This design was run with modified .lib files in place of the original ASAP7 PDK's. Gate delays, capacitances and power were changed (see the excerpt below), so these are not the results of the original ASAP7. The PDK's .lef, .gds and wire RC files are unchanged.

===== src/rtl/mem_arbiter.sv =====
// -----------------------------------------------------------------------------
// mem_arbiter
//
// Shares the single RAM port between the instruction-fetch path and the
// data-memory path. The grant FSM is IDLE -> IGNT/DGNT -> IDLE, so there is
// always one IDLE bubble between two grants. Data accesses win arbitration
// unless instruction fetch has been passed over STARVE_LIMIT times in a row
// while it was pending.
//
// Parameters
//   STARVE_LIMIT  consecutive data grants allowed while i_iren is pending
//                 before the fetch is forced a grant (1..15)
//
// Ports
//   i_clk         system clock, rising edge
//   i_rst_n       asynchronous, active-low reset
//   i_iren        instruction read request (held until o_iwait is low)
//   i_iaddr       instruction word address
//   i_dren        data read request  (held until o_dwait is low)
//   i_dwen        data write request (held until o_dwait is low)
//   i_daddr       data address
//   i_dstore      data write value
//   i_ramstate    RAM status: FREE=0, BUSY=1, ACCESS=2, ERROR=3
//   i_ramload     RAM read data
//   o_iwait       low only in the cycle the instruction access completes
//   o_dwait       low only in the cycle the data access completes
//   o_iload       RAM read data towards the fetch path
//   o_dload       RAM read data towards the data path
//   o_ramren      RAM read strobe
//   o_ramwen      RAM write strobe
//   o_ramaddr     RAM address
//   o_ramstore    RAM write data
//   o_merr        sticky RAM error flag, cleared only by reset
// -----------------------------------------------------------------------------
module mem_arbiter #(
    parameter int unsigned STARVE_LIMIT = 4
) (
    input  logic        i_clk,
    input  logic        i_rst_n,
    input  logic        i_iren,
    input  logic [31:0] i_iaddr,
    input  logic        i_dren,
    input  logic        i_dwen,
    input  logic [31:0] i_daddr,
    input  logic [31:0] i_dstore,
    input  logic [1:0]  i_ramstate,
    input  logic [31:0] i_ramload,
    output logic        o_iwait,
    output logic        o_dwait,
    output logic [31:0] o_iload,
    output logic [31:0] o_dload,
    output logic        o_ramren,
    output logic        o_ramwen,
    output logic [31:0] o_ramaddr,
    output logic [31:0] o_ramstore,
    output logic        o_merr
);

    typedef enum logic [1:0] {
        ST_IDLE = 2'd0,
        ST_IGNT = 2'd1,
        ST_DGNT = 2'd2
    } state_t;

    localparam logic [1:0] RAM_ACCESS = 2'd2;
    localparam logic [1:0] RAM_ERROR  = 2'd3;

    localparam logic [3:0] STARVE_LIM = 4'(STARVE_LIMIT);
    localparam logic [3:0] SCNT_MAX   = 4'd15;

    state_t     r_state;
    logic [3:0] r_scnt;
    logic       r_merr;

    logic w_dreq;
    logic w_ram_access;
    logic w_ram_error;
    logic w_pick_data;

    assign w_dreq       = i_dren | i_dwen;
    assign w_ram_access = (i_ramstate == RAM_ACCESS);
    assign w_ram_error  = (i_ramstate == RAM_ERROR);

    // Data wins unless the fetch is both waiting and already starved.
    assign w_pick_data  = w_dreq && (!i_iren || (r_scnt < STARVE_LIM));

    // -------------------------------------------------------------------------
    // Grant FSM, starve counter and sticky error flag
    // -------------------------------------------------------------------------
    always_ff @(posedge i_clk or negedge i_rst_n) begin
        if (!i_rst_n) begin
            r_state <= ST_IDLE;
            r_scnt  <= 4'd0;
            r_merr  <= 1'b0;
        end else begin
            case (r_state)
                ST_IDLE: begin
                    if (w_pick_data) begin
                        r_state <= ST_DGNT;
                    end else if (i_iren) begin
                        r_state <= ST_IGNT;
                    end
                    // Fetch not waiting: nothing is being starved.
                    if (!i_iren) begin
                        r_scnt <= 4'd0;
                    end
                end

                ST_IGNT: begin
                    // Abort takes precedence: no access is in flight once
                    // the requester has withdrawn.
                    if (!i_iren) begin
                        r_state <= ST_IDLE;
                    end else if (w_ram_error) begin
                        r_merr  <= 1'b1;
                        r_state <= ST_IDLE;
                    end else if (w_ram_access) begin
                        r_scnt  <= 4'd0;
                        r_state <= ST_IDLE;
                    end
                end

                ST_DGNT: begin
                    if (!w_dreq) begin
                        r_state <= ST_IDLE;
                    end else if (w_ram_error) begin
                        r_merr  <= 1'b1;
                        r_state <= ST_IDLE;
                    end else if (w_ram_access) begin
                        // Only a completed data access while the fetch waits
                        // counts towards starvation.
                        if (i_iren && (r_scnt != SCNT_MAX)) begin
                            r_scnt <= r_scnt + 4'd1;
                        end
                        r_state <= ST_IDLE;
                    end
                end

                default: begin
                    r_state <= ST_IDLE;
                end
            endcase
        end
    end

    // -------------------------------------------------------------------------
    // RAM port and wait decode. Waits must drop in the same cycle the RAM
    // reports ACCESS, so this path is combinational from state and inputs.
    // -------------------------------------------------------------------------
    always_comb begin
        o_ramren   = 1'b0;
        o_ramwen   = 1'b0;
        o_ramaddr  = 32'd0;
        o_ramstore = 32'd0;
        o_iwait    = 1'b1;
        o_dwait    = 1'b1;

        case (r_state)
            ST_IGNT: begin
                o_ramaddr = i_iaddr;
                if (i_iren) begin
                    o_ramren = 1'b1;
                    if (w_ram_access) begin
                        o_iwait = 1'b0;
                    end
                end
            end

            ST_DGNT: begin
                o_ramaddr  = i_daddr;
                o_ramstore = i_dstore;
                if (w_dreq) begin
                    // A write wins when both strobes are requested.
                    o_ramwen = i_dwen;
                    o_ramren = i_dren & ~i_dwen;
                    if (w_ram_access) begin
                        o_dwait = 1'b0;
                    end
                end
            end

            default: begin
            end
        endcase
    end

    assign o_iload = i_ramload;
    assign o_dload = i_ramload;
    assign o_merr  = r_merr;

endmodule


===== config.mk =====
export PLATFORM = asap7
export DESIGN_NAME = mem_arbiter
export DESIGN_NICKNAME = d
export VERILOG_FILES = /design/src/rtl/mem_arbiter.sv
export SDC_FILE = /design/constraint.sdc
export NUM_CORES = 1
export LEC_CHECK = 0
export ABC_AREA = 1
export BUFFER_PORTS_ARGS = -buffer_cell BUFx2_ASAP7_75t_R
export CAP_MARGIN = 15
export CELL_PAD_IN_SITES_DETAIL_PLACEMENT = 0
export CELL_PAD_IN_SITES_GLOBAL_PLACEMENT = 1
export CORE_MARGIN = 1
export CORE_UTILIZATION = 17
export CORNER = WC
export CTS_BUF_LIST = BUFx16f_ASAP7_75t_R
export DETAILED_ROUTE_END_ITERATION = 8
export GPL_TIMING_DRIVEN = 0
export PLACE_DENSITY_LB_ADDON = 0.15
export SLEW_MARGIN = 20
export SYNTH_ARGS = -nofsm -noshare
export SYNTH_HDL_FRONTEND = slang
export SYNTH_SLANG_ARGS = --single-unit
export WC_NLDM_LIB_FILES = /design/modified/asap7sc7p5t_AO_RVT_SS_nldm_211120.lib /design/modified/asap7sc7p5t_INVBUF_RVT_SS_nldm_220122.lib /design/modified/asap7sc7p5t_OA_RVT_SS_nldm_211120.lib /design/modified/asap7sc7p5t_SIMPLE_RVT_SS_nldm_211120.lib /design/modified/asap7sc7p5t_SEQ_RVT_SS_nldm_220123.lib

===== constraint.sdc =====
# times in ps, capacitances in fF
create_clock -name i_clk -period 470 [get_ports i_clk]
set_input_delay 0 -clock i_clk [delete_from_list [all_inputs] [get_ports i_clk]]
set_output_delay 0 -clock i_clk [all_outputs]
set_load 0.5 [all_outputs]

===== asap7_excerpts/config.mk =====
# Excerpt of asap7/config.mk
# The design's config.mk overrides what is set with ?=.
export DONT_USE_CELLS          = *x1p*_ASAP7* *xp*_ASAP7*
export DONT_USE_CELLS          += SDF* ICG*
export IO_PLACER_H             ?= M4
export IO_PLACER_V             ?= M5
export PLACE_DENSITY ?= 0.60
export MIN_ROUTING_LAYER       ?= M2
export MIN_CLK_ROUTING_LAYER   ?= M4
export MAX_ROUTING_LAYER       ?= M7

===== asap7_excerpts/tech.lef =====
# Excerpt of asap7/lef/asap7_tech_1x_201209.lef
LAYER M2
  TYPE ROUTING ;
  DIRECTION HORIZONTAL ;
  WIDTH 0.018 ;
  PITCH 0.045 0.036 ;
END M2
LAYER M3
  TYPE ROUTING ;
  DIRECTION VERTICAL ;
  PITCH 0.036 ;
  WIDTH 0.018 ;
END M3
LAYER M4
  TYPE ROUTING ;
  DIRECTION HORIZONTAL ;
  PITCH 0.048 ;
  WIDTH 0.024 ;
END M4
LAYER M5
  TYPE ROUTING ;
  DIRECTION VERTICAL ;
  PITCH 0.048 ;
  WIDTH 0.024 ;
END M5
LAYER M6
  TYPE ROUTING ;
  DIRECTION HORIZONTAL ;
  PITCH 0.064 ;
  WIDTH 0.032 ;
END M6
LAYER M7
  TYPE ROUTING ;
  DIRECTION VERTICAL ;
  PITCH 0.064 ;
  WIDTH 0.032 ;
  TYPE ROUTING ;
  DIRECTION VERTICAL ;
END M7
# Excerpt of asap7/lef/asap7sc7p5t_28_R_1x_220121a.lef
SITE asap7sc7p5t
  CLASS CORE ;
  SIZE 0.054 BY 0.270 ;
END asap7sc7p5t

===== asap7_excerpts/setRC.tcl =====
# Excerpt of asap7/setRC.tcl
# kohm/um and fF/um, for estimates until the routed wires are extracted.
set_layer_rc -layer M2 -resistance 4.62311E-02 -capacitance 1.84542E-01
set_layer_rc -layer M3 -resistance 3.63251E-02 -capacitance 1.53955E-01
set_layer_rc -layer M4 -resistance 2.03083E-02 -capacitance 1.89434E-01
set_layer_rc -layer M5 -resistance 1.93005E-02 -capacitance 1.71593E-01
set_layer_rc -layer M6 -resistance 1.18619E-02 -capacitance 1.76146E-01
set_layer_rc -layer M7 -resistance 1.25311E-02 -capacitance 1.47030E-01
set_wire_rc -signal -resistance 3.23151E-02 -capacitance 1.73323E-01
set_wire_rc -clock -resistance 5.13971E-02 -capacitance 1.44549E-01

===== asap7_excerpts/modified/cells.lib =====
/* modified .lib (not the original values) */
/* An excerpt, not the whole library; the values are the modified ones that the flow read. Cells:
   for some kinds of gate, the type with the most instances after synthesis. It also covers part of
   the worst setup path after synthesis. Some of that path's arcs have their delay table, with only
   the index points near the path's slews and loads. Further tables are examples, with their first
   few index points only. Units and nominal conditions, the same in each file, are given once. Other
   cells, attributes and tables are omitted. */
/* /design/modified/asap7sc7p5t_AO_RVT_SS_nldm_211120.lib (modified) */
library (asap7sc7p5t_AO_RVT_SS_nldm_211120) {
  delay_model : table_lookup;
  capacitive_load_unit (1,ff);
  leakage_power_unit : "1pW";
  time_unit : "1ps";
  voltage_unit : "1V";
  nom_voltage : 0.63;
  lu_table_template (delay_template_7x7_x1) {
    variable_1 : input_net_transition;
    variable_2 : total_output_net_capacitance;
  }
  power_lut_template (power_template_7x7_x1) {
    variable_1 : input_transition_time;
    variable_2 : total_output_net_capacitance;
  }
  cell (AO22x2_ASAP7_75t_R) {
    area : 0.1458;
    leakage_power () {
      value : 5717.39;
    }
    pin (Y) {
      direction : output;
      function : "(A1 * A2) + (B1 * B2)";
      timing () {
        related_pin : "A1";
        timing_sense : positive_unate;
        timing_type : combinational;
        cell_rise (delay_template_7x7_x1) {
          index_1 ("5, 10");
          index_2 ("1.44, 2.88, 5.76");
          values ( \
            "46.7492, 55.5603, 70.7288", \
            "48.7352, 57.544, 72.7146" \
          );
        }
      }
      internal_power () {
        related_pin : "B2";
        when : "(!A1 * !A2 * B1)";
        rise_power (power_template_7x7_x1) {
          index_1 ("5, 10");
          index_2 ("1.44, 2.88, 5.76");
          values ( \
            "0.185533, 0.193715, 0.201396", \
            "0.182848, 0.19032, 0.198129" \
          );
        }
      }
    }
    pin (A1) {
      direction : input;
      capacitance : 0.409626;
      rise_capacitance : 0.409626;
      fall_capacitance : 0.4083;
    }
    pin (A2) {
      direction : input;
      capacitance : 0.449606;
      rise_capacitance : 0.446476;
      fall_capacitance : 0.449606;
    }
    pin (B1) {
      direction : input;
      capacitance : 0.438756;
      rise_capacitance : 0.438756;
      fall_capacitance : 0.433257;
    }
    pin (B2) {
      direction : input;
      capacitance : 0.472855;
      rise_capacitance : 0.472855;
      fall_capacitance : 0.472612;
    }
  }
}
/* /design/modified/asap7sc7p5t_INVBUF_RVT_SS_nldm_220122.lib (modified) */
library (asap7sc7p5t_INVBUF_RVT_SS_nldm_211120) {
  lu_table_template (delay_template_7x7_x1) {
    variable_1 : input_net_transition;
    variable_2 : total_output_net_capacitance;
  }
  power_lut_template (power_template_7x7_x1) {
    variable_1 : input_transition_time;
    variable_2 : total_output_net_capacitance;
  }
  cell (BUFx2_ASAP7_75t_R) {
    area : 0.0729;
    leakage_power () {
      value : 3451.2;
    }
    pin (Y) {
      direction : output;
      function : "A";
      timing () {
        related_pin : "A";
        timing_sense : positive_unate;
        timing_type : combinational;
        cell_rise (delay_template_7x7_x1) {
          index_1 ("5, 10");
          index_2 ("1.44, 2.88");
          values ( \
            "42.7124, 51.9834", \
            "46.0324, 55.3448" \
          );
        }
      }
      internal_power () {
        related_pin : "A";
        rise_power (power_template_7x7_x1) {
          index_1 ("5, 10, 20");
          index_2 ("1.44, 2.88, 5.76");
          values ( \
            "0.24922, 0.260571, 0.269455", \
            "0.245775, 0.256746, 0.265724", \
            "0.238194, 0.247491, 0.256969" \
          );
        }
      }
    }
    pin (A) {
      direction : input;
      capacitance : 0.592605;
      rise_capacitance : 0.592605;
      fall_capacitance : 0.592459;
    }
  }
  cell (INVx1_ASAP7_75t_R) {
    area : 0.04374;
    leakage_power () {
      value : 1223.38;
    }
    pin (Y) {
      direction : output;
      function : "!A";
      timing () {
        related_pin : "A";
        timing_sense : negative_unate;
        timing_type : combinational;
        cell_fall (delay_template_7x7_x1) {
          index_1 ("20, 40, 80, 160");
          index_2 ("0.72, 1.44, 2.88, 5.76");
          values ( \
            "18.3834, 23.8232, 33.477, 52.7426", \
            "24.7888, 32.4762, 44.0554, 63.304", \
            "33.4299, 44.5118, 60.7584, 84.6547", \
            "45.2381, 60.5403, 82.9275, 116.848" \
          );
        }
      }
    }
    pin (A) {
      direction : input;
      capacitance : 0.590341;
      rise_capacitance : 0.590341;
      fall_capacitance : 0.589674;
    }
  }
}
/* /design/modified/asap7sc7p5t_OA_RVT_SS_nldm_211120.lib (modified) */
library (asap7sc7p5t_OA_RVT_SS_nldm_211120) {
  lu_table_template (delay_template_7x7_x1) {
    variable_1 : input_net_transition;
    variable_2 : total_output_net_capacitance;
  }
  cell (OAI21x1_ASAP7_75t_R) {
    area : 0.11664;
    leakage_power () {
      value : 4639.38;
    }
    pin (Y) {
      direction : output;
      function : "(!A1 * !A2) + (!B)";
      timing () {
        related_pin : "A2";
        timing_sense : negative_unate;
        timing_type : combinational;
        cell_rise (delay_template_7x7_x1) {
          index_1 ("10, 20, 40");
          index_2 ("0.72, 1.44, 2.88");
          values ( \
            "15.5546, 19.9458, 28.6871", \
            "17.9673, 22.3802, 31.0833", \
            "21.8652, 26.8556, 35.9788" \
          );
        }
      }
    }
    pin (A1) {
      direction : input;
      capacitance : 1.02824;
      rise_capacitance : 1.02824;
      fall_capacitance : 1.01848;
    }
    pin (A2) {
      direction : input;
      capacitance : 0.874367;
      rise_capacitance : 0.874367;
      fall_capacitance : 0.872499;
    }
    pin (B) {
      direction : input;
      capacitance : 1.16756;
      rise_capacitance : 1.16664;
      fall_capacitance : 1.16756;
    }
  }
}
/* /design/modified/asap7sc7p5t_SIMPLE_RVT_SS_nldm_211120.lib (modified) */
library (asap7sc7p5t_SIMPLE_RVT_SS_nldm_211120) {
  lu_table_template (delay_template_7x7_x1) {
    variable_1 : input_net_transition;
    variable_2 : total_output_net_capacitance;
  }
  power_lut_template (power_template_7x7_x1) {
    variable_1 : input_transition_time;
    variable_2 : total_output_net_capacitance;
  }
  cell (AND3x1_ASAP7_75t_R) {
    area : 0.08748;
    leakage_power () {
      value : 2261.7;
    }
    pin (Y) {
      direction : output;
      function : "(A * B * C)";
      timing () {
        related_pin : "A";
        timing_sense : positive_unate;
        timing_type : combinational;
        cell_rise (delay_template_7x7_x1) {
          index_1 ("5, 10");
          index_2 ("0.72, 1.44");
          values ( \
            "50.4863, 59.6705", \
            "52.392, 61.522" \
          );
        }
      }
      internal_power () {
        related_pin : "C";
        rise_power (power_template_7x7_x1) {
          index_1 ("5, 10, 20");
          index_2 ("0.72, 1.44, 2.88");
          values ( \
            "0.130041, 0.134874, 0.139843", \
            "0.126938, 0.131663, 0.136627", \
            "0.122615, 0.127041, 0.131898" \
          );
        }
      }
    }
    pin (A) {
      direction : input;
      capacitance : 0.674862;
      rise_capacitance : 0.672867;
      fall_capacitance : 0.674862;
    }
    pin (B) {
      direction : input;
      capacitance : 0.628694;
      rise_capacitance : 0.628694;
      fall_capacitance : 0.61744;
    }
    pin (C) {
      direction : input;
      capacitance : 0.627722;
      rise_capacitance : 0.627722;
      fall_capacitance : 0.614294;
    }
  }
  cell (NAND2x1_ASAP7_75t_R) {
    area : 0.08748;
    leakage_power () {
      value : 1978.61;
    }
    pin (Y) {
      direction : output;
      function : "(!A) + (!B)";
      timing () {
        related_pin : "B";
        timing_sense : negative_unate;
        timing_type : combinational;
        cell_rise (delay_template_7x7_x1) {
          index_1 ("20, 40, 80");
          index_2 ("0.72, 1.44");
          values ( \
            "30.5335, 38.8363", \
            "40.2036, 51.1346", \
            "53.5452, 68.4032" \
          );
        }
      }
    }
    pin (A) {
      direction : input;
      capacitance : 0.906401;
      rise_capacitance : 0.906401;
      fall_capacitance : 0.874572;
    }
    pin (B) {
      direction : input;
      capacitance : 0.905955;
      rise_capacitance : 0.905865;
      fall_capacitance : 0.905955;
    }
  }
  cell (NOR2x1_ASAP7_75t_R) {
    area : 0.08748;
    leakage_power () {
      value : 3881.76;
    }
    pin (Y) {
      direction : output;
      function : "(!A * !B)";
    }
    pin (A) {
      direction : input;
      capacitance : 0.921401;
      rise_capacitance : 0.89483;
      fall_capacitance : 0.921401;
    }
    pin (B) {
      direction : input;
      capacitance : 0.936541;
      rise_capacitance : 0.936541;
      fall_capacitance : 0.934852;
    }
  }
  cell (NOR2x2_ASAP7_75t_R) {
    area : 0.1458;
    pin (Y) {
      direction : output;
      function : "(!A * !B)";
      timing () {
        related_pin : "B";
        timing_sense : negative_unate;
        timing_type : combinational;
        cell_rise (delay_template_7x7_x1) {
          index_1 ("80, 160");
          index_2 ("1.44, 2.88");
          values ( \
            "37.4656, 49.907", \
            "45.3534, 62.2864" \
          );
        }
      }
    }
    pin (A) {
      direction : input;
      capacitance : 1.77393;
      rise_capacitance : 1.72337;
      fall_capacitance : 1.77393;
    }
    pin (B) {
      direction : input;
      capacitance : 1.88868;
      rise_capacitance : 1.88868;
      fall_capacitance : 1.88621;
    }
  }
  cell (OR3x1_ASAP7_75t_R) {
    area : 0.08748;
    leakage_power () {
      value : 1766.56;
    }
    pin (Y) {
      direction : output;
      function : "(A) + (B) + (C)";
      timing () {
        related_pin : "A";
        timing_sense : positive_unate;
        timing_type : combinational;
        cell_rise (delay_template_7x7_x1) {
          index_1 ("5, 10, 20");
          index_2 ("0.72, 1.44");
          values ( \
            "28.4912, 35.709", \
            "31.0741, 38.3274", \
            "36.2251, 43.4399" \
          );
        }
      }
    }
    pin (A) {
      direction : input;
      capacitance : 0.488769;
      rise_capacitance : 0.488769;
      fall_capacitance : 0.488111;
    }
    pin (B) {
      direction : input;
      capacitance : 0.454704;
      rise_capacitance : 0.448835;
      fall_capacitance : 0.454704;
    }
    pin (C) {
      direction : input;
      capacitance : 0.455167;
      rise_capacitance : 0.447216;
      fall_capacitance : 0.455167;
    }
  }
  cell (TIEHIx1_ASAP7_75t_R) {
    area : 0.04374;
    leakage_power () {
      value : 2.8213;
    }
    pin (H) {
      direction : output;
      function : "1";
    }
  }
  cell (XNOR2x2_ASAP7_75t_R) {
    area : 0.16038;
    leakage_power () {
      value : 7347.11;
    }
    pin (Y) {
      direction : output;
      function : "(A * B) + (!A * !B)";
      timing () {
        related_pin : "A";
        timing_sense : positive_unate;
        timing_type : combinational;
        when : "B";
        cell_rise (delay_template_7x7_x1) {
          index_1 ("5, 10, 20");
          index_2 ("1.44, 2.88");
          values ( \
            "41.2492, 48.8617", \
            "42.961, 50.5763", \
            "46.335, 53.9363" \
          );
        }
      }
    }
    pin (A) {
      direction : input;
      capacitance : 0.84806;
      rise_capacitance : 0.847294;
      fall_capacitance : 0.84806;
    }
    pin (B) {
      direction : input;
      capacitance : 0.807264;
      rise_capacitance : 0.807264;
      fall_capacitance : 0.727229;
    }
  }
}
/* /design/modified/asap7sc7p5t_SEQ_RVT_SS_nldm_220123.lib (modified) */
library (asap7sc7p5t_SEQ_RVT_SS_nldm_220123) {
  lu_table_template (delay_template_7x7) {
    variable_1 : input_net_transition;
    variable_2 : total_output_net_capacitance;
  }
  cell (DFFASRHQNx1_ASAP7_75t_R) {
    area : 0.37908;
    leakage_power () {
      value : 10491.5;
    }
    pin (QN) {
      direction : output;
      function : "IQN";
      timing () {
        related_pin : "CLK";
        timing_sense : non_unate;
        timing_type : rising_edge;
        cell_fall (delay_template_7x7) {
          index_1 ("5, 10, 20");
          index_2 ("1.44, 2.88");
          values ( \
            "139.033, 161.036", \
            "141.905, 163.912", \
            "147.606, 169.621" \
          );
        }
      }
    }
    pin (CLK) {
      direction : input;
      capacitance : 0.412283;
      rise_capacitance : 0.412283;
      fall_capacitance : 0.411726;
    }
    pin (D) {
      direction : input;
      capacitance : 0.50142;
      rise_capacitance : 0.50142;
      fall_capacitance : 0.495608;
    }
    pin (RESETN) {
      direction : input;
      capacitance : 0.668824;
      rise_capacitance : 0.668824;
      fall_capacitance : 0.666013;
    }
    pin (SETN) {
      direction : input;
      capacitance : 0.975089;
      rise_capacitance : 0.975089;
      fall_capacitance : 0.974605;
    }
    ff (IQN,IQNN) {
      clear : "!SETN";
      clocked_on : "CLK";
      next_state : "!D";
      preset : "!RESETN";
    }
  }
}

The following results are with the modified .lib, not the original.
* Use of the excerpt's cells after synthesis
Cells by type:
- BUFx2 | count 77, area 5.613 sq um
- AND3x1 | count 32, area 2.799 sq um
- AO22x2 | count 30, area 4.374 sq um
- OAI21x1 | count 13, area 1.516 sq um
- INVx1 | count 11, area 0.481 sq um
- NOR2x1 | count 9, area 0.787 sq um
- DFFASRHQNx1 | count 7, area 2.654 sq um
- NAND2x1 | count 7, area 0.612 sq um
- OR3x1 | count 3, area 0.262 sq um
- NOR2x2 | count 2, area 0.292 sq um
- XNOR2x2 | count 1, area 0.160 sq um
- TIEHIx1 | count 1, area 0.044 sq um
- other types (13) | count 16, area 1.822 sq um
- all cells | count 209, area 21.418 sq um

* Cell delays on the worst setup path before layout
OpenSTA, ideal clock, no wires.
Launch: path type register -> register, clock arrival at the launching flip-flop 0.0 ps
Arcs:
- DFFASRHQNx1 | timing arc CLK -> QN, transitions rise -> fall, input transition 0.0 ps, load 2.55 fF, arc delay 153.1 ps
- INVx3 | timing arc A -> Y, transitions fall -> rise, input transition 87.7 ps, load 8.90 fF, arc delay 70.6 ps
- NAND2x2 | timing arc B -> Y, transitions rise -> fall, input transition 87.1 ps, load 5.70 fF, arc delay 72.2 ps
- NOR2x2 | timing arc B -> Y, transitions fall -> rise, input transition 84.9 ps, load 1.62 fF, arc delay 39.5 ps
- INVx1 | timing arc A -> Y, transitions rise -> fall, input transition 53.3 ps, load 2.03 fF, arc delay 41.8 ps
- NAND2x1 | timing arc B -> Y, transitions fall -> rise, input transition 45.0 ps, load 0.59 fF, arc delay 39.8 ps
- INVx1 | timing arc A -> Y, transitions rise -> fall, input transition 60.0 ps, load 0.87 fF, arc delay 31.1 ps
- OAI21x1 | timing arc A2 -> Y, transitions fall -> rise, input transition 32.4 ps, load 0.50 fF, arc delay 18.9 ps
At the end point: data arrival time 467.1 ps, required time 411.5 ps, slack -55.6 ps

The following results are with the modified .lib, not the original.
==> metrics.md <==
| Metric | Value |
|---|---|
| Hold Vio Cnt, Final | 0 |
| Hold WC Path Type | primary input to register |
| Initial core utilization | 17.3% |
| Failing checks | negative setup slack |
| Pin count of the biggest net entering global routing | 11 |
| Final Core Density | 36.7% |
| HP Start | i_iren |
| CTS Sinks | 7 |
| Setup TNS | -8703 ps |
| Ratio of cells with drive above 1 in the final layout | 79.6% |
| Highest clock rate | between 1500 and 2000 MHz |
| DR DRC count | 0 |
| Mapped Cells | between 200 and 250 |
| I/O Buffers | 235 |
| Worst Setup End Kind | primary output |
| Min cycle time layout | 602 ps |
| Gr ovfl total | 0 |
| Kind of cell adding the most delay to the critical path | buffers and inverters |
| Critical path peak fanout | 8 |
| Hpwl dp | 845 um |
| Cell taking the most area after synthesis | BUFx2 |
| Drt pass-1 iters | 3 |
| CTS tree | done |
| Clock network fraction of design power | between 10% and 20% |
| Final worst slack | -132 ps |
| Int Power | 321 uW |
| Switch Pwr | between 100 and 150 uW |
| Switching share of power | 25.2% |
| PwrDens | about 9500 nW/um^2 |
| Sequential area share after synthesis | between 10 and 15% |
| Slowest stage delay, CP | 161 ps |
| Crit. path cell count | 5 |
| Max-slew violations | 0 |
| Clock latency on the worst-skew pair | 91 ps |
| Final setup fails | 75 |
| Pleak | 1170 nW |
| M4 wire len | 170 um |
| WL M2 | 314 um |
| Area share of the largest cell type after synthesis | between 20% and 30% |
| Critical path class | register to primary output |
| Core ar. | between 100 and 150 um^2 |
| Worst Setup Start Kind | register |
| Rows | between 40 and 50 |
| Max_slew headroom | 62.0% |
| Syn Area/Cell | about 0.1 um^2 |
| Worst-Margin Slew | 121 ps |
| Mapped Area | 21.4 um^2 |
| Peak VDD IR | about 3.5 mV |
| Routed WL | about 970 um |
| H-tree depth | 1 |
| Tot GR Track Use | 6.24% |
| Vias in the first global route | approximately 2,900 |
| R2R Setup Slk | -122 ps |
| Yosys warning total | 1 |
| Max Cap Violations | 0 |
| WL/cell | 1.73 um |
| Synth Register Bits | 7 |
| Top-level port count | 268 |
| Final period utilization | 128% |
| Layout Cells excl Fill | 558 |
| Critical path's slowest cell | DFFASRHQNx1 |
| Yosys cell types | 25 |
| Outcome | finished with violations |
| Critical path, cell by cell | INVx3 > BUFx3 > NAND2x2 > OR3x1 > BUFx2 |
| Critical path arrival | 602 ps |
| RePlAce Congestion | 0.545 |
| DRC marker count from the first detailed-route iteration | 18 |
| RSZ-0062 raised after global routing | yes |
| Total die area | 175 um^2 |
| Area Overhead vs Synth | 112% |
| Vias post-DR | 2,946 |
| Hold Crit Endpoint | r_state[1] |
| Skew final | 2.73 ps |
| Seq pwr share | 7.5% |
| First-pass GRT wire length | 1.42 mm |
| Routed M3 length | around 360 um |
| Via-per-instance ratio | approximately 5.3 |
| Clock-pin transition on the worst setup and hold timing paths | 19 ps |
| Placed Cells | 532 |
| CP bufs+invs | 3 |
| Fin nets | 612 |
| Horiz. Die Dim | 13.2 um |
| Worst reg2reg endpoint | r_scnt[1] |
| Clock buffer depth | 2 |
| Post-place setup slack | -94.5 ps |
| Antenna-violating nets left | 0 |
| Comb pwr share | roughly three quarters |
| CTS Buf Count | 3 |
| Root Buffer | BUFx16f |
| Worst R2R Start | r_state[1] |
| Worst path required time | approximately 470 ps |
| Worst hold path depth | 3 |
| Diode count | 0 |
| Worst r2r path cells | 6 |
| Chip height | 13.2 um |
| Area contributors post-synth | BUFx2, AO22x2, AND3x1, DFFASRHQNx1, OAI21x1 |
| Hold_ws | 8.66 ps |
cell usage after synthesis:
| cell type | count |
|---|---|
| AND2x4 | 1 |
| AND3x1 | 32 |
| AO21x1 | 3 |
| AO22x1 | 2 |
| AO22x2 | 30 |
| AO32x1 | 1 |
| AOI21x1 | 1 |
| BUFx2 | 77 |
| BUFx6f | 1 |
| DFFASRHQNx1 | 7 |
| INVx1 | 11 |
| INVx2 | 1 |
| INVx3 | 1 |
| NAND2x1 | 7 |
| NAND2x2 | 1 |
| NAND3x1 | 1 |
| NOR2x1 | 9 |
| NOR2x2 | 2 |
| OA21x2 | 1 |
| OAI21x1 | 13 |
| OAI22x1 | 1 |
| OR2x2 | 1 |
| OR3x1 | 3 |
| TIEHIx1 | 1 |
| XNOR2x2 | 1 |
power groups by stage:
| stage | logic [mW] | clock network (mW) | registers, mW |
|---|---|---|---|
| final | 0.327 | 0.0713 | 0.0323 |
| after global routing | 0.341 | 0.0729 | 0.0326 |
| after CTS | 0.309 | 0.0719 | 0.0323 |
| after detailed placement | 0.275 | 0 | 0.0329 |
| after global placement | 0.276 | 0 | 0.0329 |
| after floorplan | 0.150 | 0 | 0.0327 |
how the worst max path moves through the flow:
| stage | from | endpoint | slack [ps] |
|---|---|---|---|
| final | r_state[1] | o_dwait | -132 |
| after global placement | r_state[1] | o_ramaddr[26] | -91 |
| after CTS | r_state[0] | o_ramaddr[26] | -144 |
| after floorplan | r_state[1] | r_scnt[2] | -36 |
| after detailed placement | r_state[1] | o_ramaddr[26] | -94 |
| after global routing | r_state[1] | o_ramaddr[14] | -153 |
tightest hold or removal path, cell delays in order:
cell and delay (ps):
BUFx2 53, AO21x1 62, OAI22x1 16
stage by stage:
step	cell area [um^2]	power, mW
3_3_place_gp	41.2	0.309
3_5_place_dp	41.2	0.307
5_1_grt	45.4	0.447
2_1_floorplan	21.7	0.183
6_report	45.4	0.431
4_1_cts	44.1	0.413
per-layer routing:
layer / part of all wire [%] / vias up / global-route usage [%]
M5: 12 / 2 / 4.41
M4: 18 / 135 / 5.10
M6: 0 / 2 / 0
M7: 0 / - / 0
M1: - / 1185 / -
M2: 33 / 1317 / 11.3
M3: 38 / 305 / 10.6
placed cells by master, fill, tap and decap left out, drive strengths merged:
cell type | synthesis | layout
BUF | 78 | 337
NAND3 | 1 | 1
OR2 | 1 | 1
INV | 13 | 14
NAND2 | 8 | 8
OAI21 | 13 | 13
OA21 | 1 | 1
AO32 | 1 | 1
XNOR2 | 1 | 1
TIEHI | 1 | 7
AND2 | 1 | 1
DFFASRHQN | 7 | 7
NOR2 | 11 | 12
AND3 | 32 | 32
OR3 | 3 | 3
AO21 | 3 | 3
AOI21 | 1 | 1
AO22 | 32 | 32
OAI22 | 1 | 1
registers in the layout, indices dropped and copies added, names as in the netlist:
name	count
o_merr	1
r_scnt	4
r_state	2
final cells by class:
cell class	count	area, um^2
Multi-Input combinational cell	111	12.6
Fill cell	651	78.3
Buffer	77	6.37
Tap cell	82	2.39
Inverter	13	0.627
Clock inverter	1	0.0437
Timing Repair Buffer	257	19.5
Clock buffer	3	0.962
Sequential cell	7	2.65
Tie cell	7	0.306
cell families (layout without fill, tap and decap cells):
group	Yosys count	after routing	share of synthesized area [%]
flops	7	7	12.4
xor+xnor	1	1	0.749
buf+inv	91	351	29.7
simple gates	57	58	24.7
other cells	1	7	0.204
compound gates	52	52	32.2
repair_timing:
| item | 4_1_cts | 5_1_grt |
|---|---|---|
| setup buffers | 8 | 6 |
| hold buffers | 6 | 0 |
| pin swaps | 4 | 3 |
| endpoints found under the setup margin | 74 | 75 |
| endpoints found under the hold margin | 9 | 0 |
| gates cloned | 0 | 3 |
| gates resized for setup | 46 | 25 |
No activity file was read; power rests on OpenSTA's default activity.
